$ cat src/rtl/eth_mon_pkg.sv
// Shared types and constants for the Ethernet parser activity/statistics monitor.
package eth_mon_pkg;

  typedef enum logic {S_IDLE, S_FRAME} mon_state_t;

  // 100 ms LED on-time and 0.5 s heartbeat half-period at 125 MHz.
  localparam int unsigned STRETCH_CYCLES_DEFAULT = 12_500_000;
  localparam int unsigned HB_CYCLES_DEFAULT      = 62_500_000;

  localparam int unsigned LED_RX   = 0;
  localparam int unsigned LED_DONE = 1;
  localparam int unsigned LED_MISS = 2;
  localparam int unsigned LED_HB   = 3;

endpackage

$ cat src/rtl/pulse_stretcher.sv
// Retriggerable pulse stretcher: output stays high CYCLES cycles after the last trigger.
module pulse_stretcher #(
  parameter int unsigned CYCLES = 1
) (
  input  logic clk,
  input  logic rst_n,
  input  logic trig,
  output logic out
);

  localparam int unsigned W = $clog2(CYCLES + 1);
  localparam logic [W-1:0] Load = W'(CYCLES);
  localparam logic [W-1:0] One  = W'(1);

  logic [W-1:0] cnt_q, cnt_d;

  // A retrigger reloads to the full value rather than extending.
  always_comb begin
    cnt_d = cnt_q;
    if (trig) begin
      cnt_d = Load;
    end else if (cnt_q != '0) begin
      cnt_d = cnt_q - One;
    end
  end

  always_ff @(posedge clk or negedge rst_n) begin
    if (!rst_n) begin
      cnt_q <= '0;
      out   <= 1'b0;
    end else begin
      cnt_q <= cnt_d;
      out   <= (cnt_d != '0);
    end
  end

endmodule

$ cat src/rtl/eth_parser_monitor.sv
// Parser frame-boundary tracker with saturating statistics and stretched board LEDs.
// Statistics counters are built only when ETH_MON_STATS_EN is defined.
module eth_parser_monitor
  import eth_mon_pkg::*;
#(
  parameter int unsigned STRETCH_CYCLES = STRETCH_CYCLES_DEFAULT,
  parameter int unsigned HB_CYCLES      = HB_CYCLES_DEFAULT,
  parameter int unsigned CNT_W          = 16
) (
  input  logic             clk_125mhz,
  input  logic             rst_n,
  input  logic             parser_valid,
  input  logic             parser_last,
  input  logic             parser_meta_valid,
  output logic [3:0]       led,
  output logic [CNT_W-1:0] frame_cnt,
  output logic [CNT_W-1:0] meta_miss_cnt,
  output logic             in_frame
);

  localparam int unsigned HbW = $clog2(HB_CYCLES + 1);
  localparam logic [HbW-1:0] HbLast = HbW'(HB_CYCLES - 1);
  localparam logic [HbW-1:0] HbOne  = HbW'(1);

  mon_state_t     state_q;
  logic           meta_seen_q;
  logic           eof;
  logic           meta_hit;
  logic           miss_evt;
  logic [HbW-1:0] hb_cnt_q;
  logic           hb_q;

  assign eof      = parser_valid & parser_last;
  // meta_seen is stale in S_IDLE; only the current strobe counts for a single-beat frame.
  assign meta_hit = parser_meta_valid | ((state_q == S_FRAME) & meta_seen_q);
  assign miss_evt = eof & ~meta_hit;
  assign in_frame = (state_q == S_FRAME);

  always_ff @(posedge clk_125mhz or negedge rst_n) begin
    if (!rst_n) begin
      state_q     <= S_IDLE;
      meta_seen_q <= 1'b0;
    end else begin
      unique case (state_q)
        S_IDLE: begin
          if (parser_valid && !parser_last) begin
            state_q     <= S_FRAME;
            meta_seen_q <= parser_meta_valid;
          end
        end
        S_FRAME: begin
          if (parser_meta_valid) meta_seen_q <= 1'b1;
          if (eof) state_q <= S_IDLE;
        end
        default: state_q <= S_IDLE;
      endcase
    end
  end

`ifdef ETH_MON_STATS_EN
  localparam logic [CNT_W-1:0] CntOne = CNT_W'(1);

  always_ff @(posedge clk_125mhz or negedge rst_n) begin
    if (!rst_n) begin
      frame_cnt     <= '0;
      meta_miss_cnt <= '0;
    end else if (eof) begin
      if (frame_cnt != '1) frame_cnt <= frame_cnt + CntOne;
      if (miss_evt && meta_miss_cnt != '1) meta_miss_cnt <= meta_miss_cnt + CntOne;
    end
  end
`else
  assign frame_cnt     = '0;
  assign meta_miss_cnt = '0;
`endif

  always_ff @(posedge clk_125mhz or negedge rst_n) begin
    if (!rst_n) begin
      hb_cnt_q <= '0;
      hb_q     <= 1'b0;
    end else if (hb_cnt_q == HbLast) begin
      hb_cnt_q <= '0;
      hb_q     <= ~hb_q;
    end else begin
      hb_cnt_q <= hb_cnt_q + HbOne;
    end
  end

  assign led[LED_HB] = hb_q;

  pulse_stretcher #(.CYCLES(STRETCH_CYCLES)) u_rx_stretch (
    .clk   (clk_125mhz),
    .rst_n (rst_n),
    .trig  (parser_valid),
    .out   (led[LED_RX])
  );

  pulse_stretcher #(.CYCLES(STRETCH_CYCLES)) u_done_stretch (
    .clk   (clk_125mhz),
    .rst_n (rst_n),
    .trig  (eof),
    .out   (led[LED_DONE])
  );

  pulse_stretcher #(.CYCLES(STRETCH_CYCLES)) u_miss_stretch (
    .clk   (clk_125mhz),
    .rst_n (rst_n),
    .trig  (miss_evt),
    .out   (led[LED_MISS])
  );

endmodule
$ cat config.mk
export PLATFORM = asap7
export DESIGN_NAME = eth_parser_monitor
export DESIGN_NICKNAME = d
export VERILOG_FILES = /design/src/rtl/eth_mon_pkg.sv /design/src/rtl/pulse_stretcher.sv /design/src/rtl/eth_parser_monitor.sv
export SDC_FILE = /design/constraint.sdc
export NUM_CORES = 1
export LEC_CHECK = 0
export ABC_AREA = 1
export BUFFER_PORTS_ARGS = -buffer_cell BUFx2_ASAP7_75t_R
export CORE_ASPECT_RATIO = 0.6
export CORE_MARGIN = 2
export CORE_UTILIZATION = 54
export CORNER = TC
export DETAILED_ROUTE_END_ITERATION = 7
export PLACE_DENSITY_LB_ADDON = 0.08
export SYNTH_ARGS = -nofsm -noshare
export SYNTH_HDL_FRONTEND = slang
export SYNTH_HIERARCHICAL = 1
export SYNTH_MINIMUM_KEEP_SIZE = 0
export SYNTH_SLANG_ARGS = --single-unit
$ cat constraint.sdc
# times in ps, capacitances in fF
create_clock -name clk_125mhz -period 635 [get_ports clk_125mhz]
set_input_delay 63.5 -clock clk_125mhz [delete_from_list [all_inputs] [get_ports clk_125mhz]]
set_output_delay 63.5 -clock clk_125mhz [all_outputs]
set_load 10 [all_outputs]
Word level (Yosys, flattened, before mapping)
Index checks and enable logic that the tools add are counted.
- muxes and demuxes: 13
- add/sub/neg operators: 4
- bitwise logic cells: 7
- eq/ne operators: 3
- reduce and logical (&&, ||, !) cells: 9
- operators by type and width (cell ; count):
    24-bit two-way mux ; 6
    24-bit nonzero test ; 6
    24-bit by 1-bit subtractor with 24-bit output, second input constant ; 3
    26-bit by 1-bit adder with 26-bit output, second input constant ; 1
    26-bit equality test, second input constant ; 1
    26-bit two-way mux ; 1
    1-bit two-way mux ; 4
    2-bit != test, second input constant ; 2
    1-bit one-hot mux with 2 select lines ; 2
    1-bit bitwise AND ; 3
    1-bit NOT ; 3
    2-bit AND reduction ; 1
    1-bit logical AND ; 1
    1-bit zero test ; 1
    1-bit OR ; 1
- bits in registers: 104
- logic and storage cells: 46

Longest topological paths before layout
Gate-level depths: netlist of the first run.
- word-level depth: 6
- mapped depth: 12

By module
Netlist of the first run, hierarchy kept.
- by module, submodules not included (module ; area each (sq um) ; cells each ; times used ; seq. area each (sq um)):
    pulse_stretcher at u_done_stretch ... ; 25.471 ; 191 ; 2 ; 9.477
    eth_parser_monitor ; 33.024 ; 256 ; 1 ; 10.993
    pulse_stretcher at u_rx_stretch ; 25.850 ; 191 ; 1 ; 9.477

Worst setup path before layout of the first run
Ideal clock, no wire load.
- path kind: register -> register
- start: reg u_rx_stretch.cnt_q[0]
- end: reg u_rx_stretch.out
- setup slack: 284.2 ps
- path buffers: 0
- setup time: 21.2 ps
- stages on the path, launching flop included: 12
- arrival: 329.6 ps
- data required time: 613.8 ps
- path through: DFFASRHQNx1 NAND2x2 NOR2x2 NAND2x2 NOR2x2 NAND2x2 NAND2x2 INVx1 OAI21x1 NAND3x1 NOR2x1 NAND2x2
- word-level cells in the longest chain between the ends: 4
- ends and longest elaborated chain (element ; line ; source):
    start, declared ; pulse_stretcher.sv:15 ; logic [W-1:0] cnt_q, cnt_d;
    start signal, assigned ; pulse_stretcher.sv:32 ; cnt_q <= cnt_d;
    24-bit by 1-bit subtractor with 24-bit output / 24-bit nonzero test (equally long branches) ; pulse_stretcher.sv:23, pulse_stretcher.sv:22 ;
    24-bit two-way mux * ; pulse_stretcher.sv:22 ; end else if (cnt_q != '0) begin
    24-bit two-way mux * ; pulse_stretcher.sv:20 ; if (trig) begin
    24-bit nonzero test * ; pulse_stretcher.sv:33 ; out <= (cnt_d != '0);
    end signal, assigned ; pulse_stretcher.sv:33 ;
    end, declared ; pulse_stretcher.sv:8 ; output logic out
Mark *: on every way between the ends. The rest lies on a longest branch, timed or not.
A chain may end at the register's enable or synchronous reset.

Worst setup path in the final report of the first run
- start: reg u_done_stretch.cnt_q[0]
- end: reg u_done_stretch.out
- word-level cells in the longest chain between the ends: 4
- ends and longest elaborated chain (element ; line):
    start, declared ; pulse_stretcher.sv:15
    start signal, assigned ; pulse_stretcher.sv:32
    24-bit by 1-bit subtractor with 24-bit output / 24-bit nonzero test (equally long branches) ; pulse_stretcher.sv:23, pulse_stretcher.sv:22
    24-bit two-way mux * ; pulse_stretcher.sv:22
    24-bit two-way mux * ; pulse_stretcher.sv:20
    24-bit nonzero test * ; pulse_stretcher.sv:33
    end signal, assigned ; pulse_stretcher.sv:33
    end, declared ; pulse_stretcher.sv:8
Marked as above.

==> flow_summary.ini, run 1 <==
[final_layout]
drive_gt1_frac = 0.179
final_area_um2 = 116
nFillCells = 1047
final_cell_mix = NAND2x1 (162), NOR2x1 (132), DFFASRHQNx1 (104), TIEHIx1 (104), INVx1 (74)
diodes = 0
area_growth_pct = 5.95
final_nets = 935
final_common_cell = NAND2x1
utilization = 0.588

[pwr]
power_density_mw_per_mm2 = 4230
ir_drop_mv = 1.95
p_total_mw = 0.493
leakagePower_nw = 81.1

[timing]
period_share = 0.675
fin_worst_skew_ps = 5.51
slew_viol_final = 0
slew_headroom = 0.406
fin_crit_ps = 428
tightest_slew_ps = 190
fin_setup_tns_ps = 0
whs_ps = 7.96
finalSetupViolCount = 0
finalHoldViolCount = 0
max_freq_ghz = 2.33
rsz0062_at_grt = false

[setup_path]
crit_type = reg2reg
arrival_ps = 478
worstSetupEndpointType = register
crit_path_max_fanout = 11
critPathLaunchType = register
worstPathRequired_ps = 684

[clocking]
postCtsSetupBuffers = 0
hold_buffers = 0
cts_resized = 0
cts_buffers = 9
cts_root_buffer = BUFx4
clk_latency_ps = 70
cts.path.max_buffers = 2
clkTransAtPathRegs_ps = 31
cts_tree = done
clock_sinks = 104
h-tree-depth = 3

[synth]
synth_cell_types = 32
synthFlopType = DFFASRHQNx1
ys_seq_elements = 104
syn_area_um2 = 110
async_flop_share = 1.00
synth_warnings = 35
netlist_instances = 829
syn-mean-instance-area_um2 = 0.132
yosysSeqAreaShare = 0.359

[route]
avgViaCountPerCell = 6.62
drt_iter0_drc = 110
finalWirelength_mm = 1.91
drc = 0
vias = 6720
detail_route.wl_per_cell_um = 1.88
m4_length_um = 161
wirelength_m2_um = 831
antenna_left = 0
drt-pass1-iter-count = 4
route.m3.wl_um = 879

[placement]
portBuffers = 9
place.detailed.hpwl_mm = 1.53
routabilityCongestion = 0.571
placed_cell_area_um2 = 115

[floorplanning]
ios = 42
coreArea_um2 = 198
rows = 40
fp.dieH_um = 15.0
die_w_um = 22.4
dieArea_um2 = 337
start_util = 0.555

[run_status]
status = finished, final reports clean

[flow_run]
maxCapViolCount = 0

[global_route]
grt_max_degree = 56
grt_pass1_vias = 6185
grt_usage = 0.0695
grt_pass1_wl_mm = 3.10
grt_overflow_total = 0

[min_path]
hold_path_class = in2async
[metal layers]
layer,vias to the layer above,GRT usage,part of all wire
M1,2590,-,-
M2,3778,0.175,0.43
M3,308,0.131,0.46
M4,44,0.0195,0.084
M5,0,0.0135,0.021
M6,0,0,0
M7,-,0,0
[flip-flops by register name, indices dropped and copies added, names as in the netlist]
| register | cells |
|---|---|
| u_miss_stretch/cnt_q | 24 |
| u_rx_stretch/cnt_q | 24 |
| u_done_stretch/out | 1 |
| u_rx_stretch/out | 1 |
| meta_seen_q | 1 |
| hb_cnt_q | 26 |
| hb_q | 1 |
| u_miss_stretch/out | 1 |
| u_done_stretch/cnt_q | 24 |
| in_frame | 1 |
[stage by stage]
stage                     std cells  setup slack (ps)
after floorplan                 960               284
after global placement          999               226
after detailed placement        999               213
after CTS                      1015               212
after global routing           1015               193
final                          1015               207
[kinds of logic after synthesis]
group,Yosys count,synth area share
compound gates,111,0.114
xor+xnor,47,0.0689
simple gates,432,0.386
other cells,5,0.00199
buf+inv,130,0.0700
flops,104,0.359
[final cells by class]
type	count	area [µm²]	area share
Clock buffer	13	1.52	0.0130
Clock inverter	3	0.292	0.00251
Inverter	79	3.59	0.0308
Multi-Input combinational cell	590	62.5	0.537
Sequential cell	104	39.4	0.339
Tap cell	80	2.33	0.0201
Tie cell	136	5.95	0.0511
Timing Repair Buffer	10	0.758	0.00652
[synth_stat cells, types with 5 or more instances]
cell         instances  area, µm²
XOR2x2              32       5.13
BUFx2               41       2.99
OR2x2                8      0.700
NOR2x1             132       11.5
INVx1               74       3.24
XNOR2x2             13       2.08
NAND2x1            162       14.2
NOR2x2              18       2.62
AND2x2              40       3.50
DFFASRHQNx1        104       39.4
AOI21x1             34       3.97
AND3x1              14       1.22
OAI21x1             47       5.48
AO21x1              21       1.84
NOR3x1              16       2.57
NAND3x1             19       3.05
NAND2x2             17       2.48
OA21x2               5      0.510
[where the power goes]
group	internal, mW	switching, mW
Sequential	0.173	0.0241
Combinational	0.0698	0.113
Clock	0.0456	0.0666
Total	0.289	0.204
[worst paths after layout]
check | end | slack, ps | from | cells past startpoint
hold / removal | u_miss_stretch/cnt_q[7] | 8 | rst_n | 1
setup reg to reg | u_done_stretch/out | 207 | u_done_stretch/cnt_q[0] | 10
max in group asynchronous | hb_q | 484 | rst_n | 2
hold reg to reg | hb_cnt_q[0] | 58 | hb_cnt_q[0] | 0
setup / recovery | u_done_stretch/out | 207 | u_done_stretch/cnt_q[0] | 10
min in group clk_125mhz | u_rx_stretch/cnt_q[19] | 23 | parser_valid | 2
[worst max-delay path: stages (launching register included)]
cell         delay (ps)
DFFASRHQNx1          81
NAND2x2              30
NOR2x2               31
NAND2x2              29
NOR2x2               23
NAND2x1              62
INVx1                56
AO21x1               39
NOR2x1               16
NOR3x1               18
NAND3x1              18
(Power assumes the default switching activity.)
==> run 2: changes to the inputs <==
--- a/config.mk
+++ b/config.mk
@@ -5,7 +5,7 @@
 export SDC_FILE = /design/constraint.sdc
 export NUM_CORES = 1
 export LEC_CHECK = 0
-export ABC_AREA = 1
+export ABC_AREA = 0
 export BUFFER_PORTS_ARGS = -buffer_cell BUFx2_ASAP7_75t_R
 export CORE_ASPECT_RATIO = 0.6
 export CORE_MARGIN = 2
==> constraint.sdc (replaced) <==
# times in ps, capacitances in fF
create_clock -name clk_125mhz -period 351 [get_ports clk_125mhz]
set_input_delay 35.1 -clock clk_125mhz [delete_from_list [all_inputs] [get_ports clk_125mhz]]
set_output_delay 35.1 -clock clk_125mhz [all_outputs]
set_load 10 [all_outputs]
==> flow_summary.ini, run 2 <==
[run_status]
status = finished, violations left
violations = negative hold slack

[route]
drc = 0
avgViaCountPerCell = 7.45
drt-pass1-iter-count = 4
drt_iter0_drc = 194
vias = 6025
finalWirelength_mm = 1.66
antenna_left = 0
detail_route.wl_per_cell_um = 2.05

[global_route]
grt_max_degree = 49
grt_pass1_vias = 5298
grt_overflow_total = 0
grt_pass1_wl_mm = 2.67
grt_usage = 0.0700

[timing]
whs_ps = -0.345
finalSetupViolCount = 0
max_freq_ghz = 2.86
fin_setup_tns_ps = 0
slew_viol_final = 0
fin_worst_skew_ps = 5.90
period_share = 0.996
rsz0062_at_grt = true
finalWorstSetupSlack_ps = 1.42
slew_headroom = 0.541
fin_crit_ps = 350
finalHoldViolCount = 1
tightest_slew_ps = 147

[final_layout]
regMostFlops = hb_cnt_q
final_nets = 738
largest_register_ffs = 26
area_growth_pct = 13.8
diodes = 0
nFillCells = 834
ff_latch_area_um2 = 39.4
final_cell_mix = DFFASRHQNx1 (104), TIEHIx1 (104), BUFx3 (60)
drive_gt1_frac = 0.316
multi_input_area_um2 = 43.3

[placement]
routabilityCongestion = 0.588
portBuffers = 9
place.detailed.hpwl_mm = 1.26
pre_cts_ws_ps = -4.14

[clocking]
h-tree-depth = 3
clock_sinks = 104
cts_buffers = 9
clk_latency_ps = 68
cts.path.max_buffers = 2
cts_root_buffer = BUFx4
clkTransAtPathRegs_ps = 30
cts_tree = done

[setup_path]
rr_startpoint = u_done_stretch/cnt_q[3]
arrival_ps = 415
crit_path_max_fanout = 6
worstPathRequired_ps = 417
critPathLaunchType = register
r2r-end = u_done_stretch/out
reg2regPathDepth = 7
crit_type = reg2reg
worstSetupEndpointType = register
r2r_slack_ps = 1

[synth]
yosys-top-cells-count = DFFASRHQNx1 (104), AND3x1 (43), BUFx2 (41), XNOR2x2 (40), AND4x1 (39)
yosysSeqAreaShare = 0.448
netlist_instances = 568
synth_warnings = 35
synth.most_common_cell = DFFASRHQNx1
synth_top_area_frac = 0.448
netlist_top_cells_area = DFFASRHQNx1 (45%), XNOR2x2 (7.3%), AND4x1 (4.5%)
ys_seq_elements = 104
syn_area_um2 = 87.9
async_flop_share = 1.00
synth.largest_area_cell = DFFASRHQNx1
synthFlopType = DFFASRHQNx1
synth_cell_types = 35
syn-mean-instance-area_um2 = 0.155

[floorplanning]
rows = 36
start_util = 0.551
dieArea_um2 = 284
ios = 42
die_w_um = 20.5
fp.dieH_um = 13.9
coreArea_um2 = 160

[flow_run]
maxCapViolCount = 0

[min_path]
hold_path_class = in2async

[pwr]
p_total_mw = 0.829
power_density_mw_per_mm2 = 8290
leakagePower_nw = 78.3
ir_drop_mv = 5.49
[run 2: cell types whose count changed in the layout (fill, tap and decap cells not counted), moves of 28 or more]
cell	delta
BUFx3	+58
NAND2x1	-148
OA21x2	+28
AND4x1	+34
OR4x1	+31
NOR2x1	-114
AND3x1	+29
INVx1	-43
OAI21x1	-37
[run 2: per-layer routing]
metal / global-route usage / vias to the layer above / share of wire / routed length [µm]
M6: 0 / 0 / 0 / 0
M7: 0 / - / 0 / 0
M1: - / 2207 / - / -
M2: 0.190 / 3401 / 0.43 / 707
M5: 0.0117 / 0 / 0.016 / 26
M3: 0.124 / 380 / 0.45 / 746
M4: 0.0193 / 37 / 0.11 / 182
[run 2: final cells by class]
| class | count | share of cell area |
|---|---|---|
| multi-input combinational | 379 | 0.432 |
| sequential | 104 | 0.394 |
| timing repair buffer | 72 | 0.0627 |
| tie | 136 | 0.0594 |
| tap | 72 | 0.0210 |
| clock buffer | 13 | 0.0154 |
| inverter | 31 | 0.0136 |
| clock inverter | 2 | 0.00146 |
[run 2: power breakdown]
group | total [mW] | switching, mW | internal [mW]
Combinational | 0.279 | 0.143 | 0.136
Clock | 0.193 | 0.110 | 0.0825
Sequential | 0.357 | 0.0374 | 0.320
[run 2: timing repair]
action	CTS	global route
setup buffers	2	2
endpoints found under the hold margin	42	0
hold buffers	2	0
setup endpoints to repair	2	2
pin swaps	1	2
gates resized for setup	0	0
[run 2: stage by stage]
stage | cells | area [µm²] | util
floorplan | 699 | 94.0 | -
global placement | 788 | 97.9 | 0.613
detailed placement | 788 | 97.9 | 0.613
CTS | 807 | 99.9 | 0.626
global route | 809 | 100 | 0.627
finish | 809 | 100 | 0.627
[run 2: cell families after synthesis]
group                     after synthesis  synth area share
other                                   5           0.00249
buffers and inverters                  80            0.0613
xor gates and xnor gates               50            0.0914
and+or+nand+nor                       227             0.267
AOI/OAI and AO/OA                     102             0.130
DFF                                   104             0.448
[run 2: worst max-delay path: stages, from the launching register on]
cell         delay (ps)
DFFASRHQNx1          74
AND5x2               49
AND4x2               51
AND3x1               34
XNOR2x2              39
OA21x2               24
OR4x1                36
OR4x1                38
[run 2: worst max path at each step]
| stage | to | start | slack [ps] | cells past startpoint |
|---|---|---|---|---|
| CTS | u_miss_stretch/out | u_miss_stretch/cnt_q[1] | 2 | 7 |
| detailed placement | u_done_stretch/out | u_done_stretch/cnt_q[2] | -4 | 7 |
| finish | u_done_stretch/out | u_done_stretch/cnt_q[3] | 1 | 7 |
| global route | u_done_stretch/out | u_done_stretch/cnt_q[3] | -4 | 7 |
| global placement | u_done_stretch/out | u_done_stretch/cnt_q[2] | 4 | 7 |
| floorplan | u_done_stretch/out | u_done_stretch/cnt_q[1] | 1 | 7 |
==> run 3: changes to the inputs <==
--- a/config.mk
+++ b/config.mk
@@ -13,6 +13,7 @@
 export CORNER = TC
 export DETAILED_ROUTE_END_ITERATION = 7
 export PLACE_DENSITY_LB_ADDON = 0.08
+export REMOVE_ABC_BUFFERS = 1
 export SYNTH_ARGS = -nofsm -noshare
 export SYNTH_HDL_FRONTEND = slang
 export SYNTH_HIERARCHICAL = 1
==> flow_summary.ini, run 3 (synthesis gave the netlist of run 2 again) <==
[setup_path]
crit_type = reg2reg
r2r-end = u_done_stretch/out
path_cells = AND5x2 -> AND4x2 -> AND3x1 -> XNOR2x2 -> OA21x2 -> OR4x1 -> OR4x1
cp_common_cell = OR4x1
cpMaxStageDelayCell = DFFASRHQNx1
crit_path_max_fanout = 6
slowest_delay_ps = 70
critPathLaunchType = register
rr_startpoint = u_done_stretch/cnt_q[4]
worstPathRequired_ps = 420
arrival_ps = 413
r2r_slack_ps = 7
reg2regPathDepth = 7
worstSetupEndpointType = register

[timing]
finalHoldViolCount = 0
finalSetupViolCount = 0
finalWorstSetupSlack_ps = 6.52
whs_ps = 8.81
period_share = 0.981
tightest_slew_ps = 132
max_freq_ghz = 2.90
slew_viol_final = 0
slew_headroom = 0.589
fin_crit_ps = 344
fin_worst_skew_ps = 6.91

[global_route]
grt_max_degree = 54
grt_overflow_total = 0
grt_pass1_vias = 5416
grt_usage = 0.0710
grt_pass1_wl_mm = 2.72

[final_layout]
diodes = 0
final_nets = 744
utilization = 0.635
final_area_um2 = 101
area_growth_pct = 15.2
drive_gt1_frac = 0.327
regMostFlops = hb_cnt_q
final_cell_mix = DFFASRHQNx1 (104), TIEHIx1 (104), BUFx3 (62)
largest_register_ffs = 26

[floorplanning]
ios = 42
dieArea_um2 = 284
start_util = 0.551
fp.dieH_um = 13.9
coreArea_um2 = 160
rows = 36
die_w_um = 20.5

[min_path]
hp-start = parser_meta_valid
worstHoldEndpoint = meta_seen_q
min_path_cells = 4
hold_path_class = in2reg

[clocking]
cts.path.max_buffers = 2
h-tree-depth = 3
cts_buffers = 9
clkTransAtPathRegs_ps = 34
clock_sinks = 104
cts_tree = done
clk_latency_ps = 70
cts_root_buffer = BUFx4

[pwr]
leakagePower_nw = 79.3
p_total_mw = 0.838
ir_drop_mv = 5.22
power_density_mw_per_mm2 = 8270

[flow_run]
maxCapViolCount = 0

[route]
vias = 6057
finalWirelength_mm = 1.68
drt-pass1-iter-count = 4
drt_iter0_drc = 172
avgViaCountPerCell = 7.42
antenna_left = 0
drc = 0
detail_route.wl_per_cell_um = 2.05

[placement]
pre_cts_ws_ps = -0.440
placed_cell_area_um2 = 97.4
portBuffers = 9
place.detailed.hpwl_mm = 1.26
routabilityCongestion = 0.597

[run_status]
status = finished, final reports clean
run 3: cell types whose count changed in the layout (fill, tap and decap cells not counted), sizes merged:
cell,before,now
INV,33,36
BUF,85,87
CKINVDC,0,2
run 3: final cells by class:
type	instances	area (µm²)
Fill cell	811	58.2
Multi-Input combinational cell	379	43.6
Sequential cell	104	39.4
Timing Repair Buffer	78	6.81
Tie cell	136	5.95
Tap cell	72	2.10
Inverter	31	1.36
Clock inverter	7	1.18
Clock buffer	9	0.919
run 3: where the power goes:
| group | internal [mW] | switching [mW] | leakage [nW] | total (mW) |
|---|---|---|---|---|
| sequential | 0.319 | 0.0367 | 18.0 | 0.356 |
| combinational | 0.143 | 0.145 | 59.3 | 0.287 |
| clock | 0.0606 | 0.134 | 2.03 | 0.195 |
| total | 0.523 | 0.316 | 79.3 | 0.838 |
run 3: timing repair:
item,CTS,global route
setup buffers,1,7
endpoints found under the setup margin,1,2
hold buffers,4,1
resized for setup,0,8
hold endpoints to repair,30,5
pin swaps,1,11
run 3: worst max path at each step:
stage	startpoint	end	slack (ps)	cells past startpoint
global route	u_miss_stretch/cnt_q[20]	u_miss_stretch/out	-0.2	7
finish	u_done_stretch/cnt_q[4]	u_done_stretch/out	7	7
global placement	u_miss_stretch/cnt_q[8]	u_miss_stretch/out	4	7
detailed placement	u_miss_stretch/cnt_q[8]	u_miss_stretch/out	-0.4	7
floorplan	u_done_stretch/cnt_q[0]	u_done_stretch/out	-6	7
CTS	u_miss_stretch/cnt_q[0]	u_miss_stretch/out	1	7
run 3: metrics by stage:
step	cells	setup TNS [ps]
floorplan	650	-11.2
global placement	787	0
detailed placement	787	-0.440
CTS	808	0
global route	816	-0.239
finish	816	0
run 3: critical path, delay by kind of cell, from the launching register on:
family / cells / cell delay (ps)
flip-flops: 1 / 70
AO/OA/AOI/OAI: 1 / 24
AND/OR/NAND/NOR: 5 / 208
XOR/XNOR: 1 / 39
run 3: layer usage:
layer  global-route usage  wire, µm  vias to the layer above
M3                  0.123       737                      354
M1                      -         -                     2219
M7                      0         0                        -
M4                 0.0244       192                       19
M2                  0.194       729                     3465
M5                0.00903        16                        0
M6                      0         0                        0
